[config.mk]
export PLATFORM = asap7
export DESIGN_NAME = dma_stream_realign
export DESIGN_NICKNAME = d
export VERILOG_FILES = /design/src/rtl/dma_stream_realign.sv
export SDC_FILE = /design/constraint.sdc
export NUM_CORES = 1
export LEC_CHECK = 0
export BUFFER_PORTS_ARGS = -buffer_cell BUFx3_ASAP7_75t_R
export CAP_MARGIN = 20
export CORE_ASPECT_RATIO = 1.1
export CORE_MARGIN = 1.5
export CORE_UTILIZATION = 56
export CORNER = TC
export CTS_CLUSTER_SIZE = 12
export DETAILED_ROUTE_END_ITERATION = 10
export PLACE_DENSITY = 0.77
export SLEW_MARGIN = 20
export SYNTH_ARGS = -nofsm -noshare
export SYNTH_HDL_FRONTEND = slang
export SYNTH_SLANG_ARGS = --single-unit
[constraint.sdc]
# times in ps, capacitances in fF
create_clock -name clk -period 770 [get_ports clk]
set_input_delay 77 -clock clk [delete_from_list [all_inputs] [get_ports clk]]
set_output_delay 77 -clock clk [all_outputs]
set_load 0.5 [all_outputs]
[src/rtl/dma_stream_realign.sv]
// -----------------------------------------------------------------------------
// dma_stream_realign
//   Byte realigner between the DMA AXI data path and a user stream. A transfer
//   of `length` bytes whose first byte sits at lane src_off of input word 0 is
//   re-emitted so that its first byte lands at lane dst_off of output word 0.
//   Unused output lanes are driven to zero and flagged off in out_strb; the
//   final beat carries out_last.
//
// Ports
//   clk, rst                 clock, asynchronous active-high reset
//   start                    sample src_off/dst_off/length when ready=1
//   src_off, dst_off         first-byte lane in input / output word 0
//   length                   transfer size in bytes (0 = no-op)
//   ready                    idle, start is accepted
//   in_data/in_valid/in_ready             input word stream
//   out_data/out_strb/out_valid/out_last/out_ready   realigned output stream
// -----------------------------------------------------------------------------
module dma_stream_realign #(
    parameter  int DATA_W = 32,
    parameter  int LEN_W  = 16,
    localparam int NB     = DATA_W / 8,
    localparam int OFF_W  = $clog2(DATA_W / 8)
) (
    input  logic              clk,
    input  logic              rst,
    input  logic              start,
    input  logic [OFF_W-1:0]  src_off,
    input  logic [OFF_W-1:0]  dst_off,
    input  logic [LEN_W-1:0]  length,
    output logic              ready,
    input  logic [DATA_W-1:0] in_data,
    input  logic              in_valid,
    output logic              in_ready,
    output logic [DATA_W-1:0] out_data,
    output logic [NB-1:0]     out_strb,
    output logic              out_valid,
    output logic              out_last,
    input  logic              out_ready
);
    localparam int CW = LEN_W + 1;
    localparam int PW = CW + OFF_W + 2;

    typedef enum logic [1:0] {IDLE, RUN, FLUSH} state_t;
    state_t state, state_nxt;

    logic [OFF_W-1:0]    src_q, dst_q;
    logic [LEN_W-1:0]    len_q;
    logic                lag_q;
    logic [CW-1:0]       in_words, out_words, in_cnt, out_cnt;
    logic [DATA_W-1:0]   residue;

    logic [CW:0]         in_sum, out_sum;
    logic [CW-1:0]       in_words_calc, out_words_calc;
    logic                can_load, need_out, in_fire, flush_load, load, out_fire, cfg_take;
    logic [OFF_W-1:0]    rot;
    logic [OFF_W:0]      shamt;
    logic [2*DATA_W-1:0] window, shifted;
    logic [NB-1:0]       strb_nxt;
    logic [DATA_W-1:0]   data_nxt;

    // Lane j of output word k carries stream byte k*NB+j-dst; it is live when
    // that index falls inside [0, length).
    function automatic logic lane_on(input logic [CW-1:0] k, input int j,
                                     input logic [OFF_W-1:0] d, input logic [LEN_W-1:0] n);
        logic signed [PW-1:0] pos, lim;
        pos = $signed({2'b00, k, {OFF_W{1'b0}}}) + PW'(j) - $signed(PW'(d));
        lim = $signed(PW'(n));
        return (pos >= 0) && (pos < lim);
    endfunction

    always_comb begin
        in_sum         = (CW+1)'(length) + (CW+1)'(src_off) + (CW+1)'(NB - 1);
        out_sum        = (CW+1)'(length) + (CW+1)'(dst_off) + (CW+1)'(NB - 1);
        in_words_calc  = CW'(in_sum >> OFF_W);
        out_words_calc = CW'(out_sum >> OFF_W);
    end

    // When dst_off < src_off, output word k straddles input words k and k+1,
    // so the first input word only primes the residue (lag of one word).
    // Otherwise output word k is built from input words k-1 (residue) and k.
    assign rot        = dst_q - src_q;
    assign shamt      = (OFF_W+1)'(NB) - {1'b0, rot};
    assign can_load   = !out_valid || out_ready;
    assign need_out   = (in_cnt >= CW'(lag_q)) && (out_cnt < out_words);
    assign ready      = (state == IDLE);
    assign in_ready   = (state == RUN) && (in_cnt < in_words) && (!need_out || can_load);
    assign in_fire    = in_valid && in_ready;
    assign flush_load = (state == FLUSH) && (out_cnt < out_words) && can_load;
    assign load       = (in_fire && need_out) || flush_load;
    assign out_fire   = out_valid && out_ready;
    assign cfg_take   = start && ready && (length != '0);

    // Window = {incoming word, previous word}; in FLUSH no new word exists.
    assign window  = {((state == FLUSH) ? {DATA_W{1'b0}} : in_data), residue};
    assign shifted = window >> {shamt, 3'b000};

    always_comb begin
        strb_nxt = '0;
        data_nxt = '0;
        for (int j = 0; j < NB; j++) begin
            strb_nxt[j]        = lane_on(out_cnt, j, dst_q, len_q);
            data_nxt[8*j +: 8] = strb_nxt[j] ? shifted[8*j +: 8] : 8'h00;
        end
    end

    always_comb begin
        state_nxt = state;
        case (state)
            IDLE:  if (cfg_take) state_nxt = RUN;
            RUN: begin
                if (out_fire && out_last)
                    state_nxt = IDLE;
                else if (in_fire && (in_cnt + CW'(1) == in_words) &&
                         ((out_cnt + CW'(load)) < out_words))
                    state_nxt = FLUSH;
            end
            FLUSH: if (out_fire && out_last) state_nxt = IDLE;
            default: state_nxt = IDLE;
        endcase
    end

    always_ff @(posedge clk or posedge rst) begin
        if (rst) begin
            state     <= IDLE;
            src_q     <= '0;
            dst_q     <= '0;
            len_q     <= '0;
            lag_q     <= 1'b0;
            in_words  <= '0;
            out_words <= '0;
            in_cnt    <= '0;
            out_cnt   <= '0;
            residue   <= '0;
            out_data  <= '0;
            out_strb  <= '0;
            out_valid <= 1'b0;
            out_last  <= 1'b0;
        end else begin
            state <= state_nxt;
            if (cfg_take) begin
                src_q     <= src_off;
                dst_q     <= dst_off;
                len_q     <= length;
                lag_q     <= (dst_off < src_off);
                in_words  <= in_words_calc;
                out_words <= out_words_calc;
                in_cnt    <= '0;
                out_cnt   <= '0;
                residue   <= '0;
            end
            if (in_fire) begin
                in_cnt  <= in_cnt + CW'(1);
                residue <= in_data;
            end
            // Output holding stage: reload may coincide with the sink draining it.
            if (load) begin
                out_data  <= data_nxt;
                out_strb  <= strb_nxt;
                out_valid <= 1'b1;
                out_last  <= (out_cnt + CW'(1) == out_words);
                out_cnt   <= out_cnt + CW'(1);
            end else if (out_fire) begin
                out_valid <= 1'b0;
                out_last  <= 1'b0;
            end
        end
    end
endmodule

==> metrics.md, run 1 <==
| Metric | Value |
|---|---|
| Post-detailed-placement cell area | `200 µm²` |
| Worst clock skew on the final layout | `7.29 ps` |
| Die Width | `20.5 µm` |
| CP max stage delay | `114 ps` |
| Worst reg-to-reg path cell count | `11` |
| Vias in the first global route | `about 13000` |
| Final Max Slew Viols | `0` |
| Critical Path Slowest Stage Cell | `DFFASRHQNx1_ASAP7_75t_R` |
| Total of max-cap violations | `0` |
| Number of clock buffers inserted by TritonCTS | `17` |
| Hold Buf Count CTS | `1` |
| Clock transition time at the flip-flop clock pins of the worst setup and hold paths | `21 ps` |
| Relative contribution of the clock network to total power | `10.6%` |
| Total placed cells including tap cells | `1778` |
| Residual overflow from global routing | `0` |
| Cell-by-cell listing of the critical path | `XNOR2x2 -> AND2x2 -> AO32x1 -> AO221x1 -> OR3x1 -> INVx1 -> AND2x2 -> OA21x2 -> OA21x2 -> AO22x1 -> AO32x1` |
| Maximum VDD drop | `2.87 mV` |
| RePlAce Congestion | `0.622` |
| Required time worst endpoint | `~840 ps` |
| Overall Global Routing Usage | `12.0%` |
| Via count | `15200` |
| Type of the tightest min-delay check | `input pin to flip-flop` |
| Maximum root-to-sink buffer count | `2` |
| Final cell count without fillers | `about 1800` |
| TritonCTS clock tree | `done` |
| Post-Route Setup TNS | `0 ps` |
| Dominant cell type by area after synthesis | `DFFASRHQNx1_ASAP7_75t_R` |
| Switching pwr | `0.915 mW` |
| Share of layout cells above drive strength 1 | `30.6%` |
| Cell types with the highest counts after synthesis | `AO21x1_ASAP7_75t_R, DFFASRHQNx1_ASAP7_75t_R, INVx1_ASAP7_75t_R` |
| Largest net degree at the start of global routing | `roughly 130` |
| Total of cells resized after clock tree synthesis | `0` |
| Routed M4 length | `~600 µm` |
| Clk Tree Root Cell | `BUFx4_ASAP7_75t_R` |
| Smallest hold slack | `9.69 ps` |
| Worst Tran Pin Value | `236 ps` |
| Flip-flop and latch count after synthesis | `153` |
| Clock sink total | `153` |
| Endpoint of the worst-slack reg-to-reg timing path | `out_data[9]` |
| Number of library cell types mapped by synthesis | `44` |
| Max transition margin | `26.2%` |
| DRC errors left | `0` |
| Min cycle time layout | `666 ps` |
| Startpoint types | `flip-flop` |
| Final std cell area, no fill | `roughly 210 µm²` |
| Overall power consumption | `between 2 and 2.5 mW` |
| Starting density of the core | `57.0%` |
| Post-CTS Setup Repair Bufs | `0` |
| Worst skew pair latency | `89 ps` |
| Kind of cell adding the most delay to the critical path | `compound AO/OA/AOI/OAI gates` |
| Proportion of synthesized flip-flops having asynchronous set or reset | `100%` |
| Final hold viol count | `0` |
| Post-route fraction of the period consumed by the critical path | `86.5%` |
| Most frequent cell after synthesis | `AO21x1_ASAP7_75t_R` |
| Post-Route WL | `around 4.6 mm` |
| Maximum operating frequency | `1.50 GHz` |
| Start of the worst register-to-register path | `out_cnt[7]` |
| Power density over the cells | `9980 mW/mm²` |
| Full die area | `between 400 and 500 µm²` |
| Synth-to-Final Area Change | `10.0%` |
| Number of standard-cell rows in the floorplan | `70` |
| Flop2flop setup slack | `around 100 ps` |
| Synth top area share | `30.9%` |
| Mean post-synth cell area | `about 0.13 µm²` |
| First-iteration detailed-routing DRC count | `563` |
| CTS H-Tree Depth | `4` |
| Sw Ratio | `44.3%` |
| Crit Path Class | `flip-flop to flip-flop` |
| CP Buf/Inv Count | `1` |
| Number of synthesis warnings | `1` |
| M3 routed wirelength | `2.38 mm` |
| Flip-flop cell with the highest count after synthesis | `DFFASRHQNx1_ASAP7_75t_R` |
| I/O pins | `97` |
| Number of nets in the layout | `1719` |
| Detailed-routing iteration count for the pre-antenna-repair pass | `4` |
| First-pass GRT wire length | `7.03 mm` |
| Capture point of the critical path | `out_data[9]` |
| Core Region | `330 µm²` |
| Die span in y | `22.2 µm` |
| Number of gates on the worst path with buffers counted | `11` |
| Unrepaired setup endpoints after global routing | `false` |
| Final-report setup violation count | `0` |
| Half-perimeter wire length after placement | `~3.4 mm` |
| Maximum net fanout on the critical path | `25` |
| Average detailed-routed wire length per instance | `2.54 µm` |
| Internal power summed over all cells | `1.15 mW` |
| Leakage dissipation | `152 nW` |
| Register area share after synthesis | `30.9%` |
| Result of the run | `completed` |
| Antenna fix cells | `0` |
| Vias per cell | `8.39` |
| Summed instance area of the synthesized netlist | `188 µm²` |
| Crit path launch | `out_cnt[7]` |
| Number of port buffers | `96` |
| Arrival time at the worst endpoint | `733 ps` |
| Residual antenna-violating net count after detailed routing | `0` |
| Number of instances in the synthesized netlist | `approximately 1500` |
| Capturing element type of the critical path | `flip-flop` |
| Portion of total power attributed to combinational logic | `65.6%` |
| Ranking of synthesized cells by area | `DFFASRHQNx1_ASAP7_75t_R, AO21x1_ASAP7_75t_R, XNOR2x2_ASAP7_75t_R, OA21x2_ASAP7_75t_R, AND3x1_ASAP7_75t_R` |
| Reg power frac | `23.8%` |
| Length of routed wiring on M2 | `1.54 mm` |
## cells by family after synthesis
family          after synthesis  synth area share (%)
compound gates              543                  31.6
other cells                   1                0.0233
fa+ha+maj                    13                 0.985
flops                       153                  30.9
xor+xnor                     95                  8.11
buf+inv                     270                  8.18
simple gates                421                  20.3
## cell usage in the layout (no fill, tap or decap), types with 9 or more instances in the layout
cell,instances
XOR2x2_ASAP7_75t_R,22
OR2x2_ASAP7_75t_R,20
INVx1_ASAP7_75t_R,152
XNOR2x2_ASAP7_75t_R,73
AOI21x1_ASAP7_75t_R,29
BUFx3_ASAP7_75t_R,105
AO22x1_ASAP7_75t_R,10
OR4x1_ASAP7_75t_R,15
OR3x1_ASAP7_75t_R,32
NOR2x1_ASAP7_75t_R,38
OAI22x1_ASAP7_75t_R,20
AO221x1_ASAP7_75t_R,21
NAND2x1_ASAP7_75t_R,94
AND2x2_ASAP7_75t_R,67
OR5x1_ASAP7_75t_R,10
AOI22x1_ASAP7_75t_R,14
AO32x1_ASAP7_75t_R,43
OAI21x1_ASAP7_75t_R,38
OA211x2_ASAP7_75t_R,53
AND5x1_ASAP7_75t_R,9
OA21x2_ASAP7_75t_R,103
AND4x1_ASAP7_75t_R,29
DFFASRHQNx1_ASAP7_75t_R,153
BUFx10_ASAP7_75t_R,17
MAJx2_ASAP7_75t_R,11
AND3x1_ASAP7_75t_R,105
AO21x1_ASAP7_75t_R,191
TIEHIx1_ASAP7_75t_R,153
## registers in the layout (all words and copies together), names as in the netlist
signal and count:
out_data 32, residue 32, len_q 16, in_cnt 15, in_words 15, out_cnt 15
out_words 15, out_strb 4, dst_q 2, src_q 2, state 2, lag_q 1
out_last 1, out_valid 1
## cell type report
type	instances	area, µm²
fillers	1715	123
multi-input cells	1072	115
flip-flops and latches	153	58.0
repair buffers	110	10.5
inverters	153	6.74
tie cells	153	6.69
well taps	140	4.08
clock buffers	18	3.44
clock inverters	14	2.80
## worst min path at each step
stage	startpoint	to	slack (ps)	cells after the start
floorplan	out_data[17]	out_data[17]	55	1
global placement	out_data[18]	out_data[18]	57	1
detailed placement	out_data[18]	out_data[18]	57	1
CTS	in_data[27]	residue[27]	9	2
global route	src_off[0]	src_q[0]	5	2
finish	src_off[0]	src_q[0]	10	2
## power by group through the flow
stage                     clock (mW)  sequential [mW]  combinational, mW
after floorplan                    0            0.444               1.22
after global placement             0            0.495               1.33
after detailed placement           0            0.497               1.34
after CTS                      0.219            0.491               1.34
after global routing           0.226            0.499               1.41
final                          0.218            0.491               1.35
## worst register-to-register path, stage by stage (launching register included)
cell,delay (ps)
DFFASRHQNx1_ASAP7_75t_R,114
XNOR2x2_ASAP7_75t_R,58
AND2x2_ASAP7_75t_R,22
AO32x1_ASAP7_75t_R,29
AO221x1_ASAP7_75t_R,43
OR3x1_ASAP7_75t_R,75
INVx1_ASAP7_75t_R,56
AND2x2_ASAP7_75t_R,84
OA21x2_ASAP7_75t_R,54
OA21x2_ASAP7_75t_R,22
AO22x1_ASAP7_75t_R,49
AO32x1_ASAP7_75t_R,40
## routing by layer
layer	vias up	share of wire, %	track usage (%)
M1	5500	-	-
M2	8459	33	27.9
M7	-	0	0
M4	76	13	2.85
M3	1170	52	25.6
M5	0	1.7	1.80
M6	0	0	0
## per-stage QoR
step / utilization [%] / setup slack, ps
floorplan: - / 271
global placement: 60.5 / 134
detailed placement: 60.5 / 123
CTS: 62.5 / 118
global route: 62.7 / 85.4
finish: 62.7 / 104
(Power assumes the default switching activity.)
==> run 2, diff against run 1 <==
==> constraint.sdc (replaced) <==
# times in ps, capacitances in fF
create_clock -name clk -period 620 [get_ports clk]
set_input_delay 31 -clock clk [delete_from_list [all_inputs] [get_ports clk]]
set_output_delay 31 -clock clk [all_outputs]
set_load 0.5 [all_outputs]
==> run 2 against run 1 <==
  * Final area up 3.9%
  * Total power is 25% higher
  * Count of clock-buffer cells in the layout is 2 higher
  * Setup slack got worse by 40 ps
  * Sequential power increased by 21%
  * Clock skew fell by 0.31 ps
  * Non-clock buffer count is 133 higher
  * Largest power group unchanged
  * Final cell count increased by 7.3%
  * Utilization rose by 2.5 points
==> metrics.md, run 2 (synthesis results as in run 1) <==
| Metric | Value |
|---|---|
| Result of the run | `completed` |
| Starting density of the core | `57.0% (unchanged)` |
| Hold path startpoint | `in_data[21]` |
| Average detailed-routed wire length per instance | `2.46 µm (-3.2%)` |
| Clk Tree Root Cell | `BUFx4_ASAP7_75t_R` |
| Clock transition time at the flip-flop clock pins of the worst setup and hold paths | `20 ps (about the same)` |
| Final Max Slew Viols | `0 (unchanged)` |
| Maximum net fanout on the critical path | `24 (-4.0%)` |
| Maximum operating frequency | `1.80 GHz (+20%)` |
| First-iteration detailed-routing DRC count | `520 (-7.6%)` |
| Power density over the cells | `12000 mW/mm² (+20%)` |
| Number of clock buffers inserted by TritonCTS | `17 (unchanged)` |
| Worst Tran Pin Value | `237 ps (+0.669 ps)` |
| Maximum root-to-sink buffer count | `2 (unchanged)` |
| Total of cells resized after clock tree synthesis | `0 (unchanged)` |
| Residual antenna-violating net count after detailed routing | `0 (unchanged)` |
| TritonCTS clock tree | `done` |
| Leading cell type in the layout, fill and taps excluded | `AO21x1_ASAP7_75t_R` |
| Detailed-routing iteration count for the pre-antenna-repair pass | `4 (unchanged)` |
| Clock sink total | `153 (unchanged)` |
| Residual overflow from global routing | `0 (unchanged)` |
| CP Buf/Inv Count | `4 (+3)` |
| Share of layout cells above drive strength 1 | `35.7% (+5.1 points)` |
| Via count | `16000 (+5.2%)` |
| Final std cell area, no fill | `215 µm² (+3.9%)` |
| Start of the worst register-to-register path | `out_cnt[5]` |
| Overall Global Routing Usage | `12.5% (+0.48 points)` |
| Min cycle time layout | `556 ps (-110 ps)` |
| Worst clock skew on the final layout | `6.98 ps (-0.314 ps)` |
| Required time worst endpoint | `698 ps (-139 ps)` |
| Post-Route WL | `4.78 mm (+3.9%)` |
| Routed M4 length | `646 µm (+5.2%)` |
| Post-route fraction of the period consumed by the critical path | `89.7% (+3.1 points)` |
| Cell-by-cell listing of the critical path | `INVx1 -> AO22x1 -> AO32x1 -> AO221x1 -> OR5x1 -> AND3x1 -> NAND2x1 -> INVx1 -> BUFx3 -> AO21x1 -> BUFx2` |
| Arrival time at the worst endpoint | `634 ps (-99 ps)` |
| Maximum VDD drop | `4.50 mV (+57%)` |
| Full die area | `455 µm² (unchanged)` |
| Number of nets in the layout | `1852 (+7.7%)` |
| Synth-to-Final Area Change | `14.3%` |
| CTS H-Tree Depth | `4 (unchanged)` |
| Core Region | `330 µm² (unchanged)` |
| Most frequent cells in the layout | `AO21x1_ASAP7_75t_R, DFFASRHQNx1_ASAP7_75t_R, TIEHIx1_ASAP7_75t_R` |
| Die span in y | `22.2 µm (unchanged)` |
| DRC errors left | `0 (unchanged)` |
| I/O pins | `97 (unchanged)` |
| Vias per cell | `8.23 (-1.9%)` |
| Number of standard-cell rows in the floorplan | `70 (unchanged)` |
| Worst skew pair latency | `87 ps (-3 ps)` |
| Half-perimeter wire length after placement | `3.40 mm (+0.22%)` |
| Leakage dissipation | `161 nW (+5.8%)` |
| M3 routed wirelength | `2.45 mm (+3.2%)` |
| Post-Route Setup TNS | `0 ps (unchanged)` |
| Final hold viol count | `0 (unchanged)` |
| Type of the tightest min-delay check | `input pin to flip-flop` |
| Largest net degree at the start of global routing | `81 (-39%)` |
| Dominant cell type by count on the critical path | `INVx1_ASAP7_75t_R` |
| Kind of cell adding the most delay to the critical path | `buffers and inverters` |
| Crit path launch | `out_cnt[5]` |
| Post-detailed-placement cell area | `201 µm² (+0.70%)` |
| RePlAce Congestion | `0.601 (-3.3%)` |
| First-pass GRT wire length | `7.35 mm (+4.5%)` |
| Total of max-cap violations | `0 (unchanged)` |
| Unrepaired setup endpoints after global routing | `false` |
| Antenna fix cells | `0 (unchanged)` |
| Length of routed wiring on M2 | `1.59 mm (+3.6%)` |
| Crit Path Class | `flip-flop to flip-flop` |
| CP max stage delay | `102 ps (-12 ps)` |
| Max transition margin | `26.0% (-0.21 points)` |
| Largest registers in the final layout | `out_data: 32 flops, residue: 32 flops, len_q: 16 flops` |
| Startpoint types | `flip-flop` |
| Vias in the first global route | `14000 (+6.4%)` |
| Critical Path Slowest Stage Cell | `DFFASRHQNx1_ASAP7_75t_R` |
| Capturing element type of the critical path | `flip-flop` |
| Final-report setup violation count | `0 (unchanged)` |
| Die Width | `20.5 µm (unchanged)` |
| Number of port buffers | `96 (unchanged)` |
[run 2: per-layer routing]
| layer | up-vias | track usage (%) | part of all wire [%] |
|---|---|---|---|
| M4 | 103 | 2.35 | 14 |
| M1 | 5765 | - | - |
| M7 | - | 0 | 0 |
| M6 | 0 | 0 | 0 |
| M3 | 1382 | 26.9 | 51 |
| M5 | 0 | 1.88 | 1.9 |
| M2 | 8752 | 29.4 | 33 |
[run 2: what timing repair did]
item	CTS	global route
hold endpoints to repair	170	8
hold buffers	112	8
setup buffers	0	0
[run 2: worst register-to-register path, delay by kind of cell (launching register included)]
family / cells / stage delay [ps]
simple gates: 3 / 117
buf+inv: 4 / 194
flops: 1 / 102
compound gates: 4 / 136
[run 2: worst paths after layout]
kind | slack [ps] | depth (start not counted) | endpoint
max in group asynchronous | 433 | 5 | len_q[7]
hold reg to reg | 57 | 1 | out_data[21]
hold / removal | 2 | 5 | out_data[21]
setup / recovery | 64 | 11 | residue[25]
setup reg to reg | 64 | 11 | residue[25]
min in group asynchronous | 13 | 4 | residue[23]
[run 2: per-stage QoR]
stage | total power [mW] | cells | setup slack (ps) | hold slack [ps] | util, %
global route | 2.66 | 1945 | 47.3 | 0.303 | 65.2
floorplan | 2.07 | 1648 | 121 | 38.9 | -
finish | 2.58 | 1945 | 64.0 | 2.25 | 65.2
global placement | 2.27 | 1794 | 82.5 | 56.3 | 61.0
CTS | 2.56 | 1937 | 69.4 | 0.180 | 65.0
detailed placement | 2.29 | 1794 | 74.2 | 56.7 | 61.0
[run 2: final cells by class]
| type | count | area, µm² |
|---|---|---|
| well taps | 140 | 4.08 |
| clock inverters | 11 | 1.28 |
| clock buffers | 20 | 3.85 |
| inverters | 153 | 6.74 |
| repair buffers | 243 | 19.7 |
| multi-input cells | 1072 | 115 |
| flip-flops and latches | 153 | 58.0 |
| tie cells | 153 | 6.69 |
| fillers | 1745 | 115 |
[run 2: power breakdown]
group,switching (mW),leakage [nW],internal (mW)
clock,0.125,7.03,0.138
sequential,0.141,26.4,0.455
combinational,0.863,128,0.861
total,1.13,161,1.45
==> run 3, diff against run 2 <==
--- a/config.mk
+++ b/config.mk
@@ -11,6 +11,7 @@
 export CORE_MARGIN = 1.5
 export CORE_UTILIZATION = 56
 export CORNER = TC
+export CTS_BUF_LIST = BUFx16f_ASAP7_75t_R
 export CTS_CLUSTER_SIZE = 12
 export DETAILED_ROUTE_END_ITERATION = 10
 export PLACE_DENSITY = 0.77
==> run 3 against run 2 <==
  * Register-to-register slack improved by 6 ps
  * Clock power increased by 29%
  * Worst hold slack got worse by 0.088 ps
  * Non-clock buffer count decreased by 76
  * Global-route usage down 0.31 points
  * Critical endpoint is now out_data[23]
  * Die area stayed put
  * Final area is 1.8% lower
  * Largest power group unchanged
  * Critical path type unchanged
  * Sequential share of layout area up 0.48 points
  * Clock skew rose by 1.2 ps
  * Sequential cell count did not move
  * Via count down 2.4%
  * Setup slack improved by 6.2 ps
==> metrics.md, run 3 (synthesis results as in run 1) <==
| Metric | Value |
|---|---|
| Maximum VDD drop | `5.16 mV (+15%)` |
| Arrival time at the worst endpoint | `585 ps (-48 ps)` |
| Total of max-cap violations | `0 (unchanged)` |
| Unrepaired setup endpoints after global routing | `false` |
| Starting density of the core | `57.0% (unchanged)` |
| Maximum operating frequency | `1.82 GHz (+1.1%)` |
| Worst skew pair latency | `63 ps (-24 ps)` |
| Die Width | `20.5 µm (unchanged)` |
| Post-Route Setup TNS | `0 ps (unchanged)` |
| Number of port buffers | `96 (unchanged)` |
| Leakage dissipation | `159 nW (-1.3%)` |
| TritonCTS clock tree | `done` |
| Average detailed-routed wire length per instance | `2.49 µm (+1.4%)` |
| Post-route fraction of the period consumed by the critical path | `88.7% (-1.0 points)` |
| Antenna fix cells | `0 (unchanged)` |
| Clock transition time at the flip-flop clock pins of the worst setup and hold paths | `14 ps (-7 ps)` |
| Critical Path Slowest Stage Cell | `DFFASRHQNx1_ASAP7_75t_R` |
| Full die area | `455 µm² (unchanged)` |
| Core Region | `330 µm² (unchanged)` |
| Required time worst endpoint | `656 ps (-42 ps)` |
| Final Max Slew Viols | `0 (unchanged)` |
| CP max stage delay | `101 ps (about the same)` |
| Share of layout cells above drive strength 1 | `32.8% (-2.9 points)` |
| I/O pins | `97 (unchanged)` |
| Maximum root-to-sink buffer count | `2 (unchanged)` |
| Worst clock skew on the final layout | `8.15 ps (+1.17 ps)` |
| Crit Path Class | `flip-flop to flip-flop` |
| Clk Tree Root Cell | `BUFx16f_ASAP7_75t_R` |
| Half-perimeter wire length after placement | `3.40 mm (unchanged)` |
| Detailed-routing iteration count for the pre-antenna-repair pass | `4 (unchanged)` |
| Cell-by-cell listing of the critical path | `AND2x2 -> AND5x1 -> AND2x2 -> AND4x1 -> NAND2x1 -> OR3x1 -> AO221x1 -> AO21x1 -> OR2x2 -> AO21x1 -> OAI22x1` |
| Number of standard-cell rows in the floorplan | `70 (unchanged)` |
| Kind of cell adding the most delay to the critical path | `simple AND/OR/NAND/NOR gates` |
| Largest registers in the final layout | `out_data: 32 flops, residue: 32 flops, len_q: 16 flops` |
| Startpoint types | `flip-flop` |
| Power density over the cells | `12500 mW/mm² (+4.2%)` |
| Via count | `15600 (-2.4%)` |
| Result of the run | `completed` |
| Worst Tran Pin Value | `232 ps (-4.41 ps)` |
| Number of nets in the layout | `1776 (-4.1%)` |
| CP Buf/Inv Count | `0 (-4)` |
| Post-CTS Setup Repair Bufs | `0 (unchanged)` |
| CTS H-Tree Depth | `4 (unchanged)` |
| Clock sink total | `153 (unchanged)` |
| Vias per cell | `8.35 (+1.5%)` |
| Die span in y | `22.2 µm (unchanged)` |
| Max transition margin | `27.4% (+1.4 points)` |
| Overall power consumption | `2.64 mW (+2.4%)` |
| Residual antenna-violating net count after detailed routing | `0 (unchanged)` |
| Min cycle time layout | `550 ps (-6.20 ps)` |
| Maximum net fanout on the critical path | `12 (-50%)` |
| Number of clock buffers inserted by TritonCTS | `17 (unchanged)` |
| First-iteration detailed-routing DRC count | `611 (+18%)` |
| DRC errors left | `0 (unchanged)` |
| Synth-to-Final Area Change | `12.3%` |
| Leading cell type in the layout, fill and taps excluded | `AO21x1_ASAP7_75t_R` |
| Post-Route WL | `4.66 mm (-2.6%)` |
| Final hold viol count | `0 (unchanged)` |
| Most frequent cells in the layout | `AO21x1_ASAP7_75t_R, INVx1_ASAP7_75t_R, DFFASRHQNx1_ASAP7_75t_R, TIEHIx1_ASAP7_75t_R, BUFx3_ASAP7_75t_R` |
| First-pass GRT wire length | `7.14 mm (-2.8%)` |
| Overall Global Routing Usage | `12.2% (-0.31 points)` |
| RePlAce Congestion | `0.601 (unchanged)` |
| Residual overflow from global routing | `0 (unchanged)` |
| Type of the tightest min-delay check | `input pin to flip-flop` |
| Largest net degree at the start of global routing | `81 (unchanged)` |
| Number of fill cells | `1790 (+2.6%)` |
| Capturing element type of the critical path | `flip-flop` |
| Vias in the first global route | `13600 (-3.0%)` |
| Final-report setup violation count | `0 (unchanged)` |
-- run 3: changes by cell type in the layout (fill, tap and decap cells not counted), sizes merged --
cell / previous run / this run
INV: 163 / 166
BUF: 263 / 184
-- run 3: timing repair --
action / 4_1_cts / 5_1_grt
setup endpoints to repair: 0 / 0
hold endpoints to repair: 46 / 0
hold buffers: 44 / 0
gates resized for setup: 0 / 0
-- run 3: final cells by class --
cell class / instances / area (µm²) / share of cell area, %
Multi-Input combinational cell: 1072 / 115 / 54.3
Sequential cell: 153 / 58.0 / 27.5
Timing Repair Buffer: 167 / 14.1 / 6.70
Inverter: 153 / 6.74 / 3.19
Tie cell: 153 / 6.69 / 3.17
Clock buffer: 17 / 5.45 / 2.58
Tap cell: 140 / 4.08 / 1.93
Clock inverter: 14 / 1.44 / 0.684
-- run 3: per-stage QoR --
step | utilization [%] | std cells | setup slack [ps] | hold WS, ps | cell area, µm²
after CTS | 64.0 | 1869 | 72.4 | 0.199 | 211
after global routing | 64.0 | 1869 | 55.9 | 0.0322 | 211
after detailed placement | 61.0 | 1794 | 74.2 | 56.7 | 201
final | 64.0 | 1869 | 70.2 | 2.16 | 211
after global placement | 61.0 | 1794 | 82.5 | 56.3 | 201
after floorplan | - | 1648 | 121 | 38.9 | 195
-- run 3: worst paths after layout --
kind | startpoint | end | slack [ps] | cells after the start
hold / removal | length[14] | len_q[14] | 2 | 2
setup / recovery | out_cnt[5] | out_data[23] | 70 | 11
hold reg to reg | out_data[18] | out_data[18] | 57 | 1
min in group asynchronous | rst | residue[23] | 5 | 2
max in group asynchronous | rst | len_q[7] | 441 | 3
setup reg to reg | out_cnt[5] | out_data[23] | 70 | 11
-- run 3: per-layer routing --
| metal | vias to the layer above | wire, µm | GRT usage, % |
|---|---|---|---|
| M2 | 8650 | 1580 | 28.4 |
| M4 | 81 | 599 | 2.41 |
| M5 | 2 | 84 | 1.95 |
| M7 | - | 0 | 0 |
| M1 | 5613 | - | - |
| M3 | 1269 | 2400 | 26.3 |
| M6 | 0 | 0 | 0 |
-- run 3: where the power goes --
part	internal [mW]	switching, mW
clock network	0.198	0.140
logic	0.853	0.856
registers	0.456	0.141
total	1.51	1.14
